`src/rtl/nfl_defs.sv`:
```
// Shared definitions for the nibble frame loader: FSM encodings and data width.
package nfl_defs;

    localparam int DATA_W = 4;

    typedef enum logic [1:0] {
        IDLE   = 2'd0,
        DATA   = 2'd1,
        PARITY = 2'd2,
        STOP   = 2'd3
    } state_t;

endpackage

```
`src/rtl/sync_ff.sv`:
```
// Multi-flop synchronizer for a single asynchronous bit; resets to 1 (idle-high line).
module sync_ff #(
    parameter int STAGES = 2
) (
    input  logic clk,
    input  logic reset,
    input  logic d,
    output logic q
);

    logic [STAGES-1:0] r_sync;

    always_ff @(posedge clk or posedge reset) begin
        if (reset) begin
            r_sync <= '1;
        end else begin
            r_sync <= {r_sync[STAGES-2:0], d};
        end
    end

    assign q = r_sync[STAGES-1];

endmodule

```
`src/rtl/nibble_frame_loader.sv`:
```
// Receives start/4-data/[parity]/stop frames on a strobed serial line and
// presents each good nibble with a one-cycle load pulse.
import nfl_defs::*;

module nibble_frame_loader #(
    parameter int PARITY_EN   = 1,
    parameter int SYNC_STAGES = 2
) (
    input  logic              clk,
    input  logic              reset,
    input  logic              serial_in,
    input  logic              bit_en,
    output logic [DATA_W-1:0] data_out,
    output logic              load,
    output logic              busy,
    output logic              parity_err,
    output logic              framing_err
);

    logic              w_rx;
    state_t            r_state;
    state_t            w_next_state;
    logic [1:0]        r_count;
    logic [DATA_W-1:0] r_shift;
    logic              r_err;
    logic [DATA_W-1:0] r_data_out;
    logic              r_load;
    logic              r_parity_err;
    logic              r_framing_err;

    sync_ff #(
        .STAGES (SYNC_STAGES)
    ) u_sync (
        .clk   (clk),
        .reset (reset),
        .d     (serial_in),
        .q     (w_rx)
    );

    always_ff @(posedge clk or posedge reset) begin
        if (reset) begin
            r_state <= IDLE;
        end else begin
            r_state <= w_next_state;
        end
    end

    always_comb begin
        w_next_state = r_state;
        if (bit_en) begin
            case (r_state)
                IDLE:    if (!w_rx) w_next_state = DATA;
                DATA:    if (r_count == 2'd3) w_next_state = (PARITY_EN != 0) ? PARITY : STOP;
                PARITY:  w_next_state = STOP;
                STOP:    w_next_state = IDLE;
                default: w_next_state = IDLE;
            endcase
        end
    end

    // Frame datapath; everything here advances only on bit_en cycles except the load pulse.
    always_ff @(posedge clk or posedge reset) begin
        if (reset) begin
            r_count       <= 2'd0;
            r_shift       <= '0;
            r_err         <= 1'b0;
            r_data_out    <= '0;
            r_load        <= 1'b0;
            r_parity_err  <= 1'b0;
            r_framing_err <= 1'b0;
        end else begin
            r_load <= 1'b0;
            if (bit_en) begin
                case (r_state)
                    IDLE: begin
                        if (!w_rx) begin
                            r_count       <= 2'd0;
                            r_err         <= 1'b0;
                            r_parity_err  <= 1'b0;
                            r_framing_err <= 1'b0;
                        end
                    end
                    DATA: begin
                        r_shift[r_count] <= w_rx;
                        r_count          <= r_count + 2'd1;
                    end
                    PARITY: begin
                        r_err <= ^{r_shift, w_rx};
                    end
                    STOP: begin
                        if (!w_rx) r_framing_err <= 1'b1;
                        if (r_err) r_parity_err <= 1'b1;
                        if (w_rx && !r_err) begin
                            r_data_out <= r_shift;
                            r_load     <= 1'b1;
                        end
                    end
                    default: begin
                        r_count <= 2'd0;
                    end
                endcase
            end
        end
    end

    assign data_out    = r_data_out;
    assign load        = r_load;
    assign busy        = (r_state != IDLE);
    assign parity_err  = r_parity_err;
    assign framing_err = r_framing_err;

endmodule

```
`config.mk`:
```
export PLATFORM = ihp-sg13g2
export DESIGN_NAME = nibble_frame_loader
export DESIGN_NICKNAME = d
export VERILOG_FILES = /design/src/rtl/nfl_defs.sv /design/src/rtl/sync_ff.sv /design/src/rtl/nibble_frame_loader.sv
export SDC_FILE = /design/constraint.sdc
export NUM_CORES = 1
export LEC_CHECK = 0
export CORE_AREA = 25 25 88 91
export CTS_BUF_LIST = sg13g2_buf_8
export DETAILED_ROUTE_END_ITERATION = 16
export DIE_AREA = 0 0 113 116
export DONT_BUFFER_PORTS = 1
export PLACE_DENSITY = 0.51
export RECOVER_POWER = 50
export SLEW_MARGIN = 30
export SYNTH_ARGS = -nofsm -noshare
export SYNTH_HDL_FRONTEND = slang
export SYNTH_SLANG_ARGS = --single-unit
```
`constraint.sdc`:
```
create_clock -name clk -period 1.3 [get_ports clk]
set_clock_uncertainty 0.1 [all_clocks]
set_input_delay 0.13 -clock clk [delete_from_list [all_inputs] [get_ports clk]]
set_output_delay 0.13 -clock clk [all_outputs]
set_load 0.02 [all_outputs]
```
=== Yosys cells after proc, flatten, opt, wreduce, memory -nomap -nowiden ===
Cells that the tools add are included.
W data, S select, Z words.

* Logic and storage cells: 53
* Output and inout bits: 8
* Input bits: 4
* Flip-flop bits (word level): 18

* $add $sub $neg: 1
* $lt $le $gt $ge: 2
* Reduce and logical (&&, ||, !) cells: 16
* Eq/ne operators: 8
* Multiplexer cells: 17

{| class="wikitable"
|+ Operators by type and width
! operator !! count
|-
| $reduce_and A3 Y1 || 4
|-
| $ne A2 B2 Y1 const B || 4
|-
| $pmux W2 S4 || 1
|-
| $reduce_and A4 Y1 || 2
|-
| $reduce_bool A2 Y1 || 4
|-
| $mux W1 || 7
|-
| $eq A2 B2 Y1 const B || 3
|-
| $mux W2 || 3
|-
| $pmux W1 S2 || 3
|-
| $reduce_xor A5 Y1 || 1
|-
| $bwmux W4 || 1
|-
| $pmux W2 S2 || 1
|-
| $lt A2 B3 Y1 const B || 1
|-
| $add A2 B1 Y2 const B || 1
|-
| $demux W1 S2 || 1
|-
| $eq A2 B1 Y1 const B || 1
|-
| $ge A2 B1 Y1 const B || 1
|-
| $logic_and A1 B1 Y1 || 2
|-
| $logic_not A2 Y1 || 1
|-
| $reduce_and A2 Y1 || 1
|-
| $logic_not A1 Y1 || 1
|}

=== Logic depth before layout (Yosys ltp) ===
Gate-level depths: netlist (run 1).

* Word-level depth: 5
* Gate-level depth with buffers: 5
* Depth with buffers taken out: 4

=== By module ===
From an unflattened synthesis (run 1), not the netlist that was laid out.

* Cell total of the unflattened synthesis: 76
* Area total of the unflattened synthesis: 1,531.3 um^2

{| class="wikitable"
|+ Modules (own cells, without submodules)
! module !! cells an instance !! times used !! seq. area each (um^2) !! area an instance (um^2)
|-
| nibble_frame_loader || 71 || 1 || 783.8 || 1,411.6
|-
| sync_ff || 5 || 1 || 98.0 || 119.8
|}

=== Worst setup path before layout (run 1) ===
No wires, ideal clock.

* Kind: flip-flop to flip-flop
* Start: register r_state[1]
* End: register r_data_out[0] (netlist: data_out[0])
* Stages on the path, launching flop included: 5
* Setup time: 0.119 ns
* Setup slack: 0.427 ns
* Arrival time: 0.655 ns
* Buffers on the path: 1
* Period minus slack after synthesis: 0.873 ns
* Cells stage by stage: dfrbpq_1 -> and2_1 -> nand3_1 -> buf_2 -> mux2_1

* Cells in the longest elaborated chain, start to end: 2

{| class="wikitable"
|+ RTL lines
! item !! RTL line !! source
|-
| from (decl) || nibble_frame_loader.sv:21 || <nowiki>state_t r_state;</nowiki>
|-
| from (signal assigned) || nibble_frame_loader.sv:44 || <nowiki>r_state <= w_next_state;</nowiki>
|-
| $eq A2 B2 Y1 || nibble_frame_loader.sv:74 || <nowiki>case (r_state)</nowiki>
|-
| $reduce_and A3 Y1 (no line) || - ||
|-
| to (signal assigned) || nibble_frame_loader.sv:94 || <nowiki>r_data_out <= r_shift;</nowiki>
|-
| to (decl) || nibble_frame_loader.sv:26 || <nowiki>logic [DATA_W-1:0] r_data_out;</nowiki>
|}

No other way between the ends.
A chain may end at the register's enable or synchronous reset.

=== Worst setup path in the final report (run 1) ===
* Start: register r_state[1]
* End: register r_data_out[3] (netlist: data_out[3])

The elaborated chain is that of the path after synthesis.

==> metrics.yaml, run 1 <==
status:
  status: "finished clean"
sta:
  fanout_violations: 0
  period_share_pct: 81.5
  fmax_mhz: 944
  layout_min_cycle_time_ns: 1.06
  setup_tns_ns: 0
  drv_slew: 0
  setup_viol: 0
  hold_violations: 0
  rsz0062_at_grt: "no"
  slew-limit-headroom_pct: 90.2
  worst_pin_slew_ns: 0.247
power:
  fin_total_pwr_w: 0.00198
  power_density_mw_per_mm2: 1230
  p_leak_nw: 157
  ir_drop_mv: 8.23
global_routing:
  grt_max_degree: 9
  antenna_found_initial: 0
  grt_pass1_wl_um: 3310
  track_usage_pct: 2.41
  grt.overflow.total: 0
  grt_pass1_vias: 522
placed_design:
  place_area_mm2: 0.00146
  io_buffers: 0
  post-dp-hpwl_um: 1580
  gp_congestion: 0.485
clocking:
  cts-htree-levels: 2
  clock_sinks: 18
  clkLatencyLatePin_ns: 0.14
  path_clk_slew_ns: 0.03
  ctsHoldBuffers: 1
  cts_buffer_depth: 2
  cts_tree: "done"
  cts-root-buf: "buf_8"
  numCtsBuffers: 5
  cts_setup_buffers: 0
  cts_resized: 0
routing:
  via_per_inst: 5.90
  drtIter0Drc: 28
  routed_wl_um: 2040
  drt-metal2-wl_um: 1070
  ant_nets: 0
  detail_route.wl_per_cell_um: 23.7
  vias: 507
  firstDrtPassIters: 3
  drc: 0
  wl_metal4_um: 0
  dr_wl_metal3_um: 969
flow_run:
  drv_cap: 0
finish:
  drive_above_1_share_pct: 9.30
  area_growth_pct: 9.79
  nets: 90
  fin_util_pct: 40.1
  antenna_cells: 0
  final_cell_area_mm2: 0.00161
setup_path:
  path_cells: "and2_1 > nand3_1 > mux2_1"
  path_class: "flop to flop"
  max_stage_delay_ns: 0.24
  cpMaxStageDelayCell: "dfrbpq_1"
  endpoint_kind: "flop"
  start_kind: "flop"
  worst_ep_required_time_ns: 1.22
  arrival_ns: 0.98
  cp_max_fo: 8
synth:
  synth_comb_area_leader: "simple AND/OR/NAND/NOR gates"
  synth_cells: 77
  synth_warnings: 1
  synthSimpleGateAreaFrac_pct: 13.5
  synth.most_common_cell: "dfrbpq_1"
  synth_top_area_share_pct: 60.2
  synth_flop_cell: "dfrbpq_1"
  syn_avg_cell_area_um2: 19.0
  ys_top_cells_by_count: "dfrbpq_1, a21oi_1, nor2_1"
  synth-xor-area-share_pct: 3.97
  yosysSeqAreaShare_pct: 60.2
  yosysTopAreaCell: "dfrbpq_1"
  synth_area_mm2: 0.00146
  yosysUniqueCellTypes: 22
  synth-compound-area-share_pct: 11.8
  synth_nets: 81
  synth_area_leaders: "dfrbpq_1, mux2_1, a21oi_1"
  ys_seq_elements: 18
  synth.area.mux_share_pct: 6.20
die:
  start_util_pct: 36.5
  tap_cells: 0
  die-area_mm2: 0.0131
  die_h_um: 116
  rows: 17
  die_w_um: 113
  coreArea_mm2: 0.00401
  io_pins: 12
hold_path:
  hp-class: "input port to flop"
-- critical path, delay by kind of cell, from the launching register on --
family	cells	cell delay [ns]
flops	1	0.24
simple gates	2	0.40
mux	1	0.19
-- metal layers --
metal | GRT usage [%] | part of all wire, %
Metal2 | 5.52 | 52
Metal3 | 4.23 | 47
Metal4 | 0 | 0
Metal5 | 0 | 0
-- where the power goes --
| group | internal, W | switching (W) |
|---|---|---|
| combinational | 0.000196 | 0.000167 |
| sequential | 0.00102 | 0.000163 |
| clock | 0.000287 | 0.000148 |
| total | 0.00151 | 0.000478 |
-- cell families after synthesis --
group | Yosys count
mux | 5
simple gates | 23
buf+inv | 9
flops | 18
compound gates | 18
xor+xnor | 4
-- stage by stage --
step / hold WS (ns) / instances / setup slack (ns)
2_1_floorplan: 0.0808 / 77 / 0.427
4_1_cts: 0.0401 / 86 / 0.233
3_3_place_gp: 0.0837 / 78 / 0.282
5_1_grt: 0.0421 / 86 / 0.162
3_5_place_dp: 0.0842 / 78 / 0.247
6_report: 0.0373 / 86 / 0.241
-- flip-flops by register name (all words and copies together) (netlist names) --
name / cells
r_state: 2
u_sync.r_sync: 2
load: 1
data_out: 4
r_count: 2
framing_err: 1
parity_err: 1
r_err: 1
r_shift: 4
-- placed cells by master (no fill, tap or decap) --
master         synthesis  routed
dfrbpq_1              18      18
nor2_1                 8       8
a21oi_1                8       8
inv_1                  6       8
o21ai_1                7       7
mux2_1                 5       5
buf_8                  0       5
nand2b_1               4       4
xnor2_1                4       4
buf_1                  1       4
nand2_1                3       3
a21o_1                 2       2
nor2b_1                1       1
nand3b_1               1       1
nor2_2                 1       1
nor3_1                 1       1
and2_1                 1       1
nand3_1                1       1
or2_2                  1       1
a22oi_1                1       1
nand2_2                1       1
dlygate4sd3_1          0       1
-- final timing paths --
kind / endpoint / slack (ns) / depth (start not counted) / from
hold reg to reg: u_sync.r_sync[1]$_DFF_PP1_ / 0.09 / 0 / u_sync.r_sync[0]$_DFF_PP1_
min in group asynchronous: r_shift[3]$_DFFE_PP0P_ / 0.15 / 1 / reset
max in group asynchronous: data_out[0]$_DFFE_PP0P_ / 0.70 / 2 / reset
hold / removal: r_state[0]$_DFFE_PP0P_ / 0.04 / 2 / bit_en
setup / recovery: data_out[3]$_DFFE_PP0P_ / 0.24 / 3 / r_state[1]$_DFFE_PP0P_
setup reg to reg: data_out[3]$_DFFE_PP0P_ / 0.24 / 3 / r_state[1]$_DFFE_PP0P_
-- layout make-up --
type / count / area, um2
sequential: 18 / 882
clock inverter: 2 / 10.9
clock buffer: 5 / 118
inverter: 6 / 32.7
multi-input combinational: 50 / 519
fill: 255 / 2400
timing repair buffer: 5 / 45.4
(Power assumes the default switching activity.)
==> inputs of run 2 (changes only) <==
ABC_AREA = 1   (was unset)
PLACE_DENSITY = 0.52   (was 0.51)
clock period = 1 ns   (was 1.3 ns; I/O delays follow)
==> run 2 against run 1 <==
Sequential cell count unchanged. Register-to-register slack worse by 0.17 ns. Worst hold slack worse by 0.023 ns. Cell count up 23%. Global-route usage up 0.43 points. Clock-buffer cell count unchanged. Fmax up 14%. Clock power up 30%. Cell area up 8.7%. Critical path type unchanged.
==> metrics.yaml, run 2 <==
setup_path:
  start_kind: "flop"  # unchanged
  path_class: "flop to flop"  # unchanged
  endpoint_kind: "flop"  # unchanged
  worst_ep_required_time_ns: 0.92  # was 1.22 ns
  arrival_ns: 0.85  # was 0.98 ns
  cp_max_fo: 8  # unchanged
hold_path:
  hp-class: "input port to flop"  # unchanged
finish:
  nets: 110  # was 90
  drive_above_1_share_pct: 21.7  # was 9.30%
  antenna_cells: 0  # unchanged
  n_fill_cell: 243  # was 255
  final_cell_mix: "nand2_1, o21ai_1, dfrbpq_1"  # was dfrbpq_1, nor2_1, a21oi_1, inv_1, o21ai_1
  multi_input_area_um2: 546  # was 519 um2
  regArea_um2: 887  # was 882 um2
  fin_cells: 106  # was 86
  layout_commonest_cell: "nand2_1"  # was dfrbpq_1
  area_growth_pct: 16.3  # was 9.79%
synth:
  synth_flop_cell: "dfrbpq_1"  # unchanged
  synth_nets: 94  # was 81
  syn_avg_cell_area_um2: 16.7  # was 19.0 um2
  synth.area.mux_share_pct: 1.21  # was 6.20%
  synth_cells: 90  # was 77
  yosysSeqAreaShare_pct: 58.7  # was 60.2%
  synth_area_mm2: 0.00150  # was 0.00146 mm2
  synthSimpleGateAreaFrac_pct: 20.8  # was 13.5%
  ys_top_cells_by_count: "dfrbpq_1, nand2_1, o21ai_1"  # was dfrbpq_1, a21oi_1, nor2_1
  synth_warnings: 1  # unchanged
  synth-compound-area-share_pct: 10.7  # was 11.8%
  synth-xor-area-share_pct: 1.93  # was 3.97%
  synth_area_leaders: "dfrbpq_1, o21ai_1, nand2_1"  # was dfrbpq_1, mux2_1, a21oi_1
  synth.most_common_cell: "dfrbpq_1"  # unchanged
  ys_seq_elements: 18  # unchanged
  synth_comb_area_leader: "simple AND/OR/NAND/NOR gates"  # unchanged
  synth_top_area_share_pct: 58.7  # was 60.2%
  yosysUniqueCellTypes: 20  # was 22
  yosysTopAreaCell: "dfrbpq_1"  # unchanged
placed_design:
  gp_congestion: 0.476  # was 0.485
  place_inst: 95  # was 78
  post-dp-hpwl_um: 1750  # was 1580 um
  io_buffers: 0  # unchanged
power:
  p_leak_nw: 151  # was 157 nW
  ir_drop_mv: 10.7  # was 8.23 mV
  power_density_mw_per_mm2: 1560  # was 1230 mW/mm2
sta:
  fmax_mhz: 1080  # was 944 MHz
  setup_tns_ns: 0  # unchanged
  fanout_violations: 0  # unchanged
  hold_violations: 0  # unchanged
  slew-limit-headroom_pct: 90.9  # was 90.2%
  period_share_pct: 92.5  # was 81.5%
  drv_slew: 0  # unchanged
  hold_ws_ns: 0.0143  # was 0.0373 ns
  layout_min_cycle_time_ns: 0.925  # was 1.06 ns
  worst_pin_slew_ns: 0.229  # was 0.247 ns
  setup_viol: 0  # unchanged
die:
  die_w_um: 113  # unchanged
  rows: 17  # unchanged
  tap_cells: 0  # unchanged
  die-area_mm2: 0.0131  # unchanged
  start_util_pct: 37.5  # was 36.5%
  io_pins: 12  # unchanged
  coreArea_mm2: 0.00401  # unchanged
  die_h_um: 116  # unchanged
clocking:
  cts_buffer_depth: 2  # unchanged
  cts-root-buf: "buf_8"  # unchanged
  clkLatencyLatePin_ns: 0.14  # about the same
  numCtsBuffers: 5  # unchanged
  cts-htree-levels: 2  # unchanged
  path_clk_slew_ns: 0.03  # about the same
  cts_tree: "done"  # unchanged
  clock_sinks: 18  # unchanged
routing:
  vias: 589  # was 507
  dr_wl_metal3_um: 920  # was 969 um
  drtIter0Drc: 32  # was 28
  detail_route.wl_per_cell_um: 22.0  # was 23.7 um
  ant_nets: 0  # unchanged
  routed_wl_um: 2330  # was 2040 um
  drt-metal2-wl_um: 1390  # was 1070 um
  wl_metal4_um: 21  # was 0 um
  via_per_inst: 5.56  # was 5.90
  firstDrtPassIters: 3  # unchanged
  drc: 0  # unchanged
global_routing:
  grt_pass1_wl_um: 3900  # was 3310 um
  grt_max_degree: 9  # unchanged
  track_usage_pct: 2.84  # was 2.41%
  antenna_found_initial: 0  # unchanged
  grt_pass1_vias: 626  # was 522
  grt.overflow.total: 0  # unchanged
flow_run:
  drv_cap: 0  # unchanged
status:
  status: "finished clean"  # unchanged
==> run 2: cell count changes in the layout (fill, tap and decap cells not counted), sizes merged, moves of 3 or more <==
| cell | change |
|---|---|
| nand3 | +6 |
| inv | +9 |
| o21ai | +8 |
| nand2 | +15 |
| nor2 | -6 |
| buf | +4 |
| a21oi | -7 |
| xnor2 | -3 |
| mux2 | -4 |
==> run 2: report_power, final <==
group          internal, W  switching, W  total (W)
clock             0.000373      0.000192   0.000566
combinational     0.000233      0.000358   0.000591
sequential         0.00137      0.000192    0.00157
==> run 2: cells by family (layout without fill, tap and decap cells) <==
group                     after synthesis  in the layout
and+or+nand+nor                        36             36
DFF                                    18             18
AOI/OAI and AO/OA                      17             17
buffers and inverters                  16             32
xor gates and xnor gates                2              2
muxes                                   1              1
==> run 2: routing by layer <==
layer	track usage [%]	share of wire, %	vias up
Metal1	-	-	335
Metal2	7.17	60	252
Metal3	4.45	39	2
Metal4	0	0.90	0
Metal5	0	0	-
==> run 2: stage by stage <==
step	cell area (um2)	worst slack [ns]	util, %	total power [W]
after floorplan	1500	0.138	-	0.00197
after global placement	1530	0.0316	38.2	0.00212
after detailed placement	1530	0.0379	38.2	0.00213
after CTS	1690	0.0241	42.3	0.00271
after global routing	1750	-0.00845	43.6	0.00291
final	1750	0.0747	43.6	0.00272
==> run 2: what timing repair did <==
item | CTS | global route
gates resized for setup | 0 | 9
endpoints found under the hold margin | 3 | 0
hold buffers | 2 | 0
setup endpoints to repair | 0 | 9
setup buffers | 0 | 2
==> run 2: cell type report <==
| type | count | share of cell area (%) |
|---|---|---|
| sequential | 18 | 50.8 |
| multi-input combinational | 56 | 31.3 |
| clock buffer | 5 | 6.75 |
| timing repair buffer | 10 | 5.61 |
| inverter | 15 | 4.98 |
| clock inverter | 2 | 0.623 |
==> run 2: critical path, cell delays in order, from the launching register on <==
cell,delay [ns]
dfrbpq_2,0.21
nand2_2,0.09
nor2_2,0.07
nand3_1,0.09
buf_4,0.12
mux2_1,0.13
==> run 2: path summary, 6_finish.rpt <==
kind / from / endpoint / slack [ns] / depth (start not counted)
min in group asynchronous: reset / data_out[0]$_DFFE_PP0P_ / 0.04 / 1
worst max-delay path: r_state[1]$_DFFE_PP0P_ / data_out[0]$_DFFE_PP0P_ / 0.07 / 5
max in group asynchronous: reset / r_shift[1]$_DFFE_PP0P_ / 0.46 / 2
worst min register to register: u_sync.r_sync[0]$_DFF_PP1_ / u_sync.r_sync[1]$_DFF_PP1_ / 0.09 / 0
worst max register to register: r_state[1]$_DFFE_PP0P_ / data_out[0]$_DFFE_PP0P_ / 0.07 / 5
worst min-delay path: bit_en / r_shift[0]$_DFFE_PP0P_ / 0.01 / 2
